--- src/rtl/pipe_scoreboard.sv ---
// Hazard scoreboard for an in-order pipeline: tracks in-flight destination
// registers, steers operand bypass muxes, raises stall/flush and keeps
// saturating stall/flush statistics.
module pipe_scoreboard #(
    parameter int REG_W      = 5,
    parameter int DEPTH      = 3,
    parameter int BR_STAGE   = 1,
    parameter int FORWARD_EN = 1,
    parameter int CNT_W      = 16,
    localparam int SEL_W     = $clog2(DEPTH + 1)
) (
    input  logic             clk,
    input  logic             rst,
    input  logic             issue_valid,
    input  logic [REG_W-1:0] issue_rs,
    input  logic [REG_W-1:0] issue_rt,
    input  logic             issue_rs_used,
    input  logic             issue_rt_used,
    input  logic             issue_wr_en,
    input  logic [REG_W-1:0] issue_wnum,
    input  logic             issue_is_load,
    input  logic             branch_taken,
    output logic             stall,
    output logic             flush,
    output logic             load_pc,
    output logic             load_if_id,
    output logic [SEL_W-1:0] fwd_rs_sel,
    output logic [SEL_W-1:0] fwd_rt_sel,
    output logic [SEL_W-1:0] inflight,
    output logic [CNT_W-1:0] stall_cnt,
    output logic [CNT_W-1:0] flush_cnt
);

    // Entry 0 is execute, entry DEPTH-1 is write-back.
    logic [DEPTH-1:0] ent_valid;
    logic [DEPTH-1:0] ent_wr_en;
    logic [DEPTH-1:0] ent_is_load;
    logic [REG_W-1:0] ent_wnum [DEPTH];

    logic [DEPTH-1:0] nxt_valid;
    logic [SEL_W-1:0] nxt_count;

    logic [REG_W-1:0] src_num  [2];
    logic [1:0]       src_used;
    logic [1:0]       hit;
    logic [1:0]       hit_ld;
    logic [SEL_W-1:0] hit_k    [2];
    logic [1:0]       load_use;
    logic             stall_raw;

    assign src_num[0]  = issue_rs;
    assign src_num[1]  = issue_rt;
    assign src_used[0] = issue_rs_used;
    assign src_used[1] = issue_rt_used;

    // Youngest-match search per source; scanning oldest to youngest lets the
    // lowest index overwrite older hits. Register 0 never matches.
    always_comb begin
        for (int s = 0; s < 2; s++) begin
            hit[s]    = 1'b0;
            hit_ld[s] = 1'b0;
            hit_k[s]  = '0;
            for (int k = DEPTH - 1; k >= 0; k--) begin
                if (src_used[s] && (src_num[s] != '0) && ent_valid[k] &&
                    ent_wr_en[k] && (ent_wnum[k] == src_num[s])) begin
                    hit[s]    = 1'b1;
                    hit_ld[s] = ent_is_load[k];
                    hit_k[s]  = SEL_W'(k);
                end
            end
            load_use[s] = hit[s] && (hit_k[s] == '0) && hit_ld[s];
        end
    end

    // Hazard, flush and enable decisions; a taken branch overrides any stall.
    always_comb begin
        if (FORWARD_EN != 0)
            stall_raw = issue_valid && (load_use != 2'b00);
        else
            stall_raw = issue_valid && (hit != 2'b00);
        flush      = branch_taken;
        stall      = stall_raw && !branch_taken;
        load_pc    = !stall;
        load_if_id = !stall;
        fwd_rs_sel = '0;
        fwd_rt_sel = '0;
        if ((FORWARD_EN != 0) && issue_valid) begin
            if (hit[0]) fwd_rs_sel = hit_k[0] + SEL_W'(1);
            if (hit[1]) fwd_rt_sel = hit_k[1] + SEL_W'(1);
        end
    end

    // Next valid vector: decode enters entry 0 unless held or squashed; on a
    // flush, instructions younger than the branch are killed as they shift.
    always_comb begin
        nxt_valid[0] = issue_valid && !stall && !flush;
        for (int i = 1; i < DEPTH; i++)
            nxt_valid[i] = ent_valid[i-1] && !(flush && ((i - 1) < BR_STAGE));
        nxt_count = '0;
        for (int i = 0; i < DEPTH; i++)
            nxt_count = nxt_count + SEL_W'(nxt_valid[i]);
    end

    // Scoreboard shift register and the registered occupancy count.
    always_ff @(posedge clk or negedge rst) begin
        if (!rst) begin
            ent_valid   <= '0;
            ent_wr_en   <= '0;
            ent_is_load <= '0;
            for (int i = 0; i < DEPTH; i++) ent_wnum[i] <= '0;
            inflight    <= '0;
        end else begin
            ent_valid      <= nxt_valid;
            ent_wr_en[0]   <= issue_wr_en;
            ent_is_load[0] <= issue_is_load;
            ent_wnum[0]    <= issue_wnum;
            for (int i = 1; i < DEPTH; i++) begin
                ent_wr_en[i]   <= ent_wr_en[i-1];
                ent_is_load[i] <= ent_is_load[i-1];
                ent_wnum[i]    <= ent_wnum[i-1];
            end
            inflight <= nxt_count;
        end
    end

    // Saturating event counters.
    always_ff @(posedge clk or negedge rst) begin
        if (!rst) begin
            stall_cnt <= '0;
            flush_cnt <= '0;
        end else begin
            if (stall && (stall_cnt != '1)) stall_cnt <= stall_cnt + 1'b1;
            if (flush && (flush_cnt != '1)) flush_cnt <= flush_cnt + 1'b1;
        end
    end

endmodule

--- config.mk ---
export PLATFORM = ihp-sg13g2
export DESIGN_NAME = pipe_scoreboard
export DESIGN_NICKNAME = d
export VERILOG_FILES = /design/src/rtl/pipe_scoreboard.sv
export SDC_FILE = /design/constraint.sdc
export NUM_CORES = 1
export LEC_CHECK = 0
export BUFFER_PORTS_ARGS = -buffer_cell sg13g2_buf_2
export CORE_AREA = 25 25 119 122
export DETAILED_ROUTE_END_ITERATION = 6
export DIE_AREA = 0 0 144 147
export GPL_TIMING_DRIVEN = 0
export MAX_ROUTING_LAYER = Metal4
export PLACE_DENSITY_LB_ADDON = 0.15
export SLEW_MARGIN = 20
export SYNTH_ARGS = -nofsm -noshare
export SYNTH_HDL_FRONTEND = slang
export SYNTH_SLANG_ARGS = --single-unit
export TNS_END_PERCENT = 100
--- constraint.sdc ---
create_clock -name clk -period 3.1 [get_ports clk]
set_input_delay 0.62 -clock clk [delete_from_list [all_inputs] [get_ports clk]]
set_output_delay 0.62 -clock clk [all_outputs]
set_load 0.05 [all_outputs]
==> results.sh, run 1 <==
export IMPL_ys_types=28
export IMPL_period_share=0.927
export IMPL_final_common_cell="buf_2"
export IMPL_rows=25
export IMPL_vias=2006
export IMPL_hold_class="reg -> reg"
export IMPL_crit_arrival_ns=2.25
export IMPL_vdd_drop_max_mv=7.35
export IMPL_end_kind="output pin"
export IMPL_cts_made_buffers=9
export IMPL_startpoint_type="primary input"
export IMPL_syn_nets=272
export IMPL_fanout_violations=0
export IMPL_startpoint="issue_rs[2]"
export IMPL_nWellTaps=0
export IMPL_period_needed_ns=2.87
export IMPL_clock_latency_ns=0.23
export IMPL_clkPwrFrac=0.161
export IMPL_syn2layout_area_growth_pct=16.4
export IMPL_regToRegStartpoint="ent_wnum[14]"
export IMPL_yosysSeqAreaShare=0.557
export IMPL_drt_iter0_drc=116
export IMPL_grt_max_degree=9
export IMPL_crit_required_ns=2.48
export IMPL_port_buffers=64
export IMPL_cts_root_buf="buf_4"
export IMPL_hold_viol=0
export IMPL_postRouteAntennaNets=0
export IMPL_final_max_slew_viol_count=0
export IMPL_fmax_ghz=0.348
export IMPL_pin_count=65
export IMPL_cts_sinks=56
export IMPL_fin_skew_ns=0.00460
export IMPL_comb_power_share=0.138
export IMPL_drc=0
export IMPL_via_per_inst=5.99
export IMPL_swShare=0.214
export IMPL_dieArea_sq_mm=0.0212
export IMPL_final_nets=360
export IMPL_synth_warning_count=1
export IMPL_num_fill_cells=457
export IMPL_finalSetupTns_ns=0
export IMPL_place_hpwl_mm=7.37
export IMPL_ys_seq_elements=56
export IMPL_maxCapViolCount=0
export IMPL_antenna_found_initial=0
export IMPL_drt_pass1_iter_count=4
export IMPL_status="complete, no violations"
export IMPL_final_cell_mix="buf_2 (64), dfrbpq_1 (56), xor2_1 (39)"
export IMPL_overflow=0
export IMPL_rsz0062_at_grt="false"
export IMPL_path_clk_slew_ns=0.05
export IMPL_intPower_mw=1.21
export IMPL_synthCells=249
export IMPL_rrSetupSlack_ns=1.38
export IMPL_die_x_um=144
export IMPL_syn_area_per_cell_sq_um=19.8
export IMPL_gr_usage_all_layers=0.0842
export IMPL_gp_congestion=0.632
export IMPL_p_sw_uw=330
export IMPL_cts_setup_buffers=0
export IMPL_start_util=0.560
export IMPL_cp_max_fo=8
export IMPL_num_antenna_cells=0
export IMPL_worst_pin_slew_ns=0.339
export IMPL_holdCritStartpoint="ent_wr_en[1]"
export IMPL_htree_levels=3
export IMPL_grt_pass1_vias=2228
export IMPL_drive_above_1_share=0.254
export IMPL_cts_tree="built"
export IMPL_wirelength_mm=9.03
export IMPL_cts_resized=0
export IMPL_grt_pass1_wl_mm=14.4
export IMPL_crit_type="in -> out"
export IMPL_power_leakage_nw=218
export IMPL_setup_violations=0
export IMPL_hold_buffers=0
export IMPL_die_y_um=147
export IMPL_core_sq_mm=0.00880
export IMPL_post_route_util=0.651
export IMPL_dominantRegCellSynth="dfrbpq_1"
export IMPL_max_slew_margin_rel=0.865
export IMPL_power_frac_seq=0.701
export IMPL_avgRoutedWirePerCell_um=27.0
export IMPL_synth_area_sq_mm=0.00493
export IMPL_cts_buffer_depth=2
export IMPL_power_density_mw_per_mm2=269
-- routing by layer --
layer | up-vias | part of all wire | track usage | wire, um
Metal4 | 0 | 0.017 | 0 | 157
Metal5 | - | 0 | - | 0
Metal2 | 896 | 0.55 | 0.156 | 4930
Metal1 | 1088 | - | - | -
Metal3 | 22 | 0.44 | 0.0933 | 3940
-- final timing paths --
| path | cells after the start | endpoint |
|---|---|---|
| min in group asynchronous | 2 | stall_cnt[11] |
| min | 0 | ent_wr_en[2] |
| max reg2reg | 9 | inflight[0] |
| min reg2reg | 0 | ent_wr_en[2] |
| max in group asynchronous | 4 | flush_cnt[7] |
| max | 11 | load_pc |
-- Yosys cell counts (2+ instances only) --
library cell,number,area share
a21oi_1,9,0.017
a221oi_1,4,0.012
a22oi_1,3,0.0066
and2_1,3,0.0055
and3_1,2,0.0052
and4_1,4,0.012
buf_1,3,0.0044
dfrbpq_1,56,0.56
inv_1,17,0.019
nand2_1,18,0.027
nand2b_1,5,0.0092
nand3_1,11,0.020
nand4_1,12,0.027
nor2_1,6,0.0088
nor2_2,2,0.0044
nor3_1,9,0.017
nor4_1,12,0.027
nor4_2,7,0.031
o21ai_1,4,0.0074
or2_1,2,0.0037
xnor2_1,15,0.044
xor2_1,39,0.11
-- worst max-delay path: stages --
cell	delay, ns
buf_2	0.09
nor4_1	0.22
a221oi_1	0.20
a22oi_1	0.12
buf_4	0.12
buf_1	0.21
buf_16	0.13
buf_1	0.18
or2_2	0.16
buf_1	0.07
buf_2	0.14
-- cell families (layout without fill, tap and decap cells) --
kind of cell | Yosys count | after routing | share of synthesized area
simple gates | 95 | 95 | 0.200
flops | 56 | 56 | 0.557
xor+xnor | 54 | 54 | 0.159
buf+inv | 22 | 108 | 0.0354
compound gates | 21 | 21 | 0.0449
mux | 1 | 1 | 0.00368
-- flip-flops by register name (all words and copies together) (netlist names) --
register / count
ent_wnum: 15
flush_cnt: 16
inflight: 2
stall_cnt: 16
ent_wr_en: 3
ent_is_load: 1
ent_valid: 3
-- area by class of cell --
type / instances / area (sq um) / area share
sequential: 56 / 2740 / 0.479
multi-input combinational: 171 / 2010 / 0.350
timing repair buffer: 77 / 675 / 0.118
clock buffer: 9 / 131 / 0.0228
inverter: 17 / 92.5 / 0.0161
buffer: 5 / 81.6 / 0.0142
-- power groups by stage --
stage / clock [mW] / sequential, mW / combinational, mW
floorplan: 0 / 1.16 / 0.0613
global placement: 0 / 1.09 / 0.209
detailed placement: 0 / 1.09 / 0.217
CTS: 0.258 / 1.08 / 0.216
global route: 0.285 / 1.09 / 0.230
finish: 0.249 / 1.08 / 0.213
-- stage by stage --
step                area (sq um)  hold WS, ns  cells  power [mW]  setup slack (ns)
floorplan                   4930        0.192    249        1.22             0.830
detailed placement          5600        0.196    326        1.31             0.231
CTS                         5730        0.210    335        1.56             0.223
finish                      5730        0.210    335        1.54             0.228
global placement            5510        0.195    313        1.30             0.673
global route                5730        0.223    335        1.60            0.0321
(Power assumes the default switching activity.)
==> run 2: changes to the inputs <==
ABC_AREA = 1   (was unset)
CORE_AREA = 25 25 120 123   (was 25 25 119 122)
DIE_AREA = 0 0 145 148   (was 0 0 144 147)
==> results.sh, run 2 <==
export IMPL_status="complete, no violations"
export IMPL_hold_buffers=0
export IMPL_startpoint_type="primary input"
export IMPL_nWellTaps=0
export IMPL_cts_sinks=56
export IMPL_num_antenna_cells=0
export IMPL_end_kind="output pin"
export IMPL_drc=0
export IMPL_cts_setup_buffers=0
export IMPL_grt_pass1_wl_mm=15.0
export IMPL_yosysMostFrequentCell="dfrbpq_1"
export IMPL_fin_skew_ns=0.00324
export IMPL_preCtsSetupSlack_ns=0.307
export IMPL_final_cell_mix="buf_2 (66), dfrbpq_1 (56), nand2_1 (52)"
export IMPL_start_util=0.580
export IMPL_yosys_area_top_type="dfrbpq_1"
export IMPL_drt_pass1_iter_count=4
export IMPL_clock_latency_ns=0.23
export IMPL_maxCapViolCount=0
export IMPL_synth_xor_area_frac=0.140
export IMPL_setup_ws_ns=0.313
export IMPL_gp_congestion=0.621
export IMPL_grt_max_degree=9
export IMPL_dieArea_sq_mm=0.0215
export IMPL_die_y_um=148
export IMPL_reg_top3="flush_cnt: 16 flops, stall_cnt: 16 flops, ent_wnum: 15 flops"
export IMPL_die_x_um=145
export IMPL_crit_arrival_ns=2.17
export IMPL_period_needed_ns=2.79
export IMPL_port_buffers=64
export IMPL_cp_max_fo=8
export IMPL_worst_pin_slew_ns=0.249
export IMPL_path_buf_inv=8
export IMPL_place_hpwl_mm=7.79
export IMPL_vdd_drop_max_mv=3.33
export IMPL_htree_levels=3
export IMPL_synth_area_sq_mm=0.00518
export IMPL_crit_required_ns=2.48
export IMPL_period_share=0.899
export IMPL_setup_violations=0
export IMPL_syn2layout_area_growth_pct=16.1
export IMPL_dominantRegCellSynth="dfrbpq_1"
export IMPL_ys_seq_elements=56
export IMPL_critPathMaxStageDelay_ns=0.19
export IMPL_path_common_cell="buf_1"
export IMPL_power_density_mw_per_mm2=247
export IMPL_cts_made_buffers=9
export IMPL_hold_viol=0
export IMPL_synth_top_area_share=0.530
export IMPL_vias=2199
export IMPL_via_per_inst=5.47
export IMPL_multi_input_area_sq_mm=0.00220
export IMPL_rows=25
export IMPL_syn_nets=335
export IMPL_hold_class="reg -> reg"
export IMPL_final_max_slew_viol_count=0
export IMPL_pin_count=65
export IMPL_cts_root_buf="buf_4"
export IMPL_syn_area_per_cell_sq_um=16.6
export IMPL_avgRoutedWirePerCell_um=23.7
export IMPL_rrSetupSlack_ns=0.84
export IMPL_synth_comb_area_leader="simple AND/OR/NAND/NOR gates"
export IMPL_crit_type="in -> out"
export IMPL_power_leakage_nw=210
export IMPL_fanout_violations=0
export IMPL_ys_types=22
export IMPL_route_metal3_wl_mm=3.95
export IMPL_final_area_sq_mm=0.00601
export IMPL_wirelength_mm=9.51
export IMPL_final_nets=427
export IMPL_core_sq_mm=0.00894
export IMPL_fmax_ghz=0.359
export IMPL_seq_area_sq_mm=0.00274
export IMPL_final_common_cell="buf_2"
export IMPL_path_clk_slew_ns=0.05
export IMPL_drive_above_1_share=0.226
export IMPL_grt_pass1_vias=2296
export IMPL_finalSetupTns_ns=0
export IMPL_cts_tree="built"
export IMPL_antenna_found_initial=0
export IMPL_drt_iter0_drc=161
export IMPL_path_cells="buf_2, inv_1, nand2b_1, nor4_1, nor2b_1, nand3_1, nand2_1, nand2_1, nor2b_1, buf_1, buf_1, inv_1, buf_1, buf_1, buf_2"
export IMPL_yosysSeqAreaShare=0.530
export IMPL_metal2_length_mm=5.50
export IMPL_synthTopCellsByArea="dfrbpq_1 (53%), nand2_1 (7.3%), xnor2_1 (7.0%), xor2_1 (7.0%), nand3_1 (5.3%)"
export IMPL_postPlaceCellArea_sq_mm=0.00588
export IMPL_synthSimpleGateAreaFrac=0.258
export IMPL_crit_slowest_cell="nand3_1"
export IMPL_muxShareOfSynthArea=0
export IMPL_synthCells=312
export IMPL_synth_warning_count=1
export IMPL_rsz0062_at_grt="false"
export IMPL_ys_top_cells_by_count="dfrbpq_1 (56), nand2_1 (52), nand3_1 (30)"
export IMPL_synth_compound_area_frac=0.0263
export IMPL_overflow=0
export IMPL_max_slew_margin_rel=0.901
export IMPL_cts_resized=0
export IMPL_gr_usage_all_layers=0.0867
export IMPL_metal4_length_um=64
export IMPL_critical_path_top_delay_family="buffers and inverters"
export IMPL_cts_buffer_depth=2
export IMPL_num_fill_cells=459
export IMPL_postRouteAntennaNets=0
## run 2: cell families (layout without fill, tap and decap cells)
family                    count (synthesis)  count (layout)
AOI/OAI and AO/OA                        15              15
xor gates and xnor gates                 50              50
buffers and inverters                    37             127
DFF                                      56              56
and+or+nand+nor                         154             154
## run 2: where the power goes
part,switching [mW],internal (mW)
sequential,0.0299,1.02
combinational,0.115,0.0717
clock,0.142,0.107
## run 2: per-stage QoR
| stage | hold slack [ns] | util | power, mW | instances |
|---|---|---|---|---|
| 5_1_grt | 0.225 | 0.673 | 1.54 | 402 |
| 3_5_place_dp | 0.196 | 0.658 | 1.25 | 393 |
| 3_3_place_gp | 0.194 | 0.645 | 1.24 | 376 |
| 6_report | 0.213 | 0.673 | 1.48 | 402 |
| 4_1_cts | 0.217 | 0.673 | 1.50 | 402 |
| 2_1_floorplan | 0.193 | - | 1.18 | 312 |
## run 2: worst paths after layout
| path | end | cells past startpoint | startpoint |
|---|---|---|---|
| worst max-delay path | load_pc | 15 | issue_rt[3] |
| worst min-delay path | ent_wr_en[1] | 0 | ent_wr_en[0] |
| worst max register to register | flush_cnt[11] | 12 | flush_cnt[0] |
| worst min register to register | ent_wr_en[1] | 0 | ent_wr_en[0] |
| max in group asynchronous | ent_valid[2] | 4 | rst |
| min in group asynchronous | stall_cnt[12] | 3 | rst |
## run 2: cell type report
| cell class | count | area share |
|---|---|---|
| Sequential cell | 56 | 0.456 |
| Clock buffer | 9 | 0.0217 |
| Multi-Input combinational cell | 219 | 0.366 |
| Buffer | 9 | 0.0142 |
| Timing Repair Buffer | 81 | 0.117 |
| Inverter | 28 | 0.0253 |
## run 2: per-layer routing
| layer | up-vias | GRT usage | part of all wire |
|---|---|---|---|
| Metal1 | 1225 | - | - |
| Metal3 | 16 | 0.0868 | 0.41 |
| Metal5 | - | - | 0 |
| Metal4 | 0 | 0 | 0.0067 |
| Metal2 | 958 | 0.173 | 0.58 |
==> run 3: changes to the inputs <==
--- a/config.mk
+++ b/config.mk
@@ -14,3 +14,3 @@
 export MAX_ROUTING_LAYER = Metal4
-export PLACE_DENSITY_LB_ADDON = 0.15
+export PLACE_DENSITY = 0.87
 export SLEW_MARGIN = 20
==> constraint.sdc (replaced) <==
create_clock -name clk -period 3.1 [get_ports clk]
set_input_delay 0.31 -clock clk [delete_from_list [all_inputs] [get_ports clk]]
set_output_delay 0.31 -clock clk [all_outputs]
set_load 0.05 [all_outputs]
==> results.sh, run 3 (synthesis results as in run 2) <==
export IMPL_rows=25
export IMPL_period_needed_ns=2.27
export IMPL_final_max_slew_viol_count=0
export IMPL_power_density_mw_per_mm2=247
export IMPL_finalSetupTns_ns=0
export IMPL_cts_buffer_depth=2
export IMPL_fanout_violations=0
export IMPL_max_slew_margin_rel=0.888
export IMPL_overflow=0
export IMPL_gp_congestion=0.662
export IMPL_cp_max_fo=8
export IMPL_status="complete, no violations"
export IMPL_grt_pass1_wl_mm=15.7
export IMPL_place_hpwl_mm=7.87
export IMPL_clock_latency_ns=0.23
export IMPL_crit_arrival_ns=2.39
export IMPL_holdCritStartpoint="issue_wnum[0]"
export IMPL_startpoint="flush_cnt[0]"
export IMPL_syn2layout_area_growth_pct=16.1
export IMPL_startpoint_type="register"
export IMPL_via_per_inst=5.59
export IMPL_fin_skew_ns=0.00681
export IMPL_hold_path_end="ent_wnum[10]"
export IMPL_die_x_um=145
export IMPL_r2r_cells=12
export IMPL_wirelength_mm=9.77
export IMPL_vdd_drop_max_mv=4.95
export IMPL_metal4_length_um=107
export IMPL_num_antenna_cells=0
export IMPL_reg_top3="flush_cnt: 16 flops, stall_cnt: 16 flops, ent_wnum: 15 flops"
export IMPL_fmax_ghz=0.440
export IMPL_avgRoutedWirePerCell_um=24.3
export IMPL_hold_class="in -> reg"
export IMPL_power_leakage_nw=216
export IMPL_cts_tree="built"
export IMPL_design_power_total_mw=1.49
export IMPL_post_route_util=0.673
export IMPL_final_nets=427
export IMPL_grt_max_degree=9
export IMPL_cts_root_buf="buf_4"
export IMPL_worstReg2RegEnd="flush_cnt[11]"
export IMPL_metal2_length_mm=5.82
export IMPL_drt_pass1_iter_count=4
export IMPL_gr_usage_all_layers=0.0900
export IMPL_regToRegStartpoint="flush_cnt[0]"
export IMPL_die_y_um=148
export IMPL_drc=0
export IMPL_drive_above_1_share=0.226
export IMPL_final_cell_mix="buf_2 (66), dfrbpq_1 (56), nand2_1 (52)"
export IMPL_core_sq_mm=0.00894
export IMPL_vias=2249
export IMPL_pin_count=65
export IMPL_port_buffers=64
export IMPL_start_util=0.580
export IMPL_worst_pin_slew_ns=0.281
export IMPL_min_path_cells=1
export IMPL_htree_levels=3
export IMPL_antenna_found_initial=0
export IMPL_cts_made_buffers=9
export IMPL_dieArea_sq_mm=0.0215
export IMPL_route_metal3_wl_mm=3.84
export IMPL_postPlaceCellArea_sq_mm=0.00588
export IMPL_crit_type="reg -> reg"
export IMPL_maxCapViolCount=0
export IMPL_setup_violations=0
export IMPL_drt_iter0_drc=153
export IMPL_cts_resized=0
export IMPL_rsz0062_at_grt="false"
export IMPL_grt_pass1_vias=2335
export IMPL_period_share=0.733
export IMPL_nWellTaps=0
export IMPL_hold_viol=0
export IMPL_rrSetupSlack_ns=0.83
export IMPL_postRouteAntennaNets=0
export IMPL_path_clk_slew_ns=0.05
export IMPL_cts_sinks=56
export IMPL_end_kind="register"
export IMPL_crit_required_ns=3.22
export IMPL_final_common_cell="buf_2"
export IMPL_final_area_sq_mm=0.00601
export IMPL_hold_buffers=0
export IMPL_cts_setup_buffers=0
run 3: cell counts in the layout (fill, tap and decap cells not counted):
Identical to the previous run, type by type.
run 3: how the worst max path moves through the flow:
stage	endpoint	slack, ns	cells after the start
finish	flush_cnt[11]	0.83	12
CTS	flush_cnt[11]	0.81	12
floorplan	load_pc	1.10	10
detailed placement	flush_cnt[11]	0.84	12
global placement	load_pc	1.12	13
global route	flush_cnt[11]	0.50	12
run 3: through the flow:
stage | cells | setup WS [ns] | hold WS [ns]
2_1_floorplan | 312 | 1.10 | 0.193
3_3_place_gp | 376 | 1.12 | 0.194
3_5_place_dp | 393 | 0.841 | 0.198
4_1_cts | 402 | 0.812 | 0.151
5_1_grt | 402 | 0.498 | 0.132
6_report | 402 | 0.828 | 0.160
run 3: report_power, final:
part	switching, mW	total (mW)	internal, mW
Clock	0.140	0.247	0.107
Combinational	0.117	0.188	0.0716
Sequential	0.0323	1.05	1.02
run 3: final cells by class:
| class | count | area (sq um) |
|---|---|---|
| Fill cell | 434 | 2920 |
| Buffer | 9 | 85.3 |
| Inverter | 28 | 152 |
| Multi-Input combinational cell | 219 | 2200 |
| Clock buffer | 9 | 131 |
| Timing Repair Buffer | 81 | 704 |
| Sequential cell | 56 | 2740 |
run 3: critical path, stage by stage, from the launching register on:
cell      delay, ns
dfrbpq_1       0.24
nand3_1        0.20
nor2b_2        0.13
nand4_1        0.23
nor3_2         0.22
nand4_1        0.22
nor2b_2        0.11
nand3_1        0.22
nand2_2        0.12
buf_8          0.10
buf_1          0.22
nand2_2        0.09
nand2_1        0.04
run 3: layer usage:
layer	vias up	GRT usage	share of wire
Metal1	1224	-	-
Metal2	1004	0.184	0.60
Metal3	21	0.0870	0.39
Metal4	0	0	0.011
Metal5	-	-	0
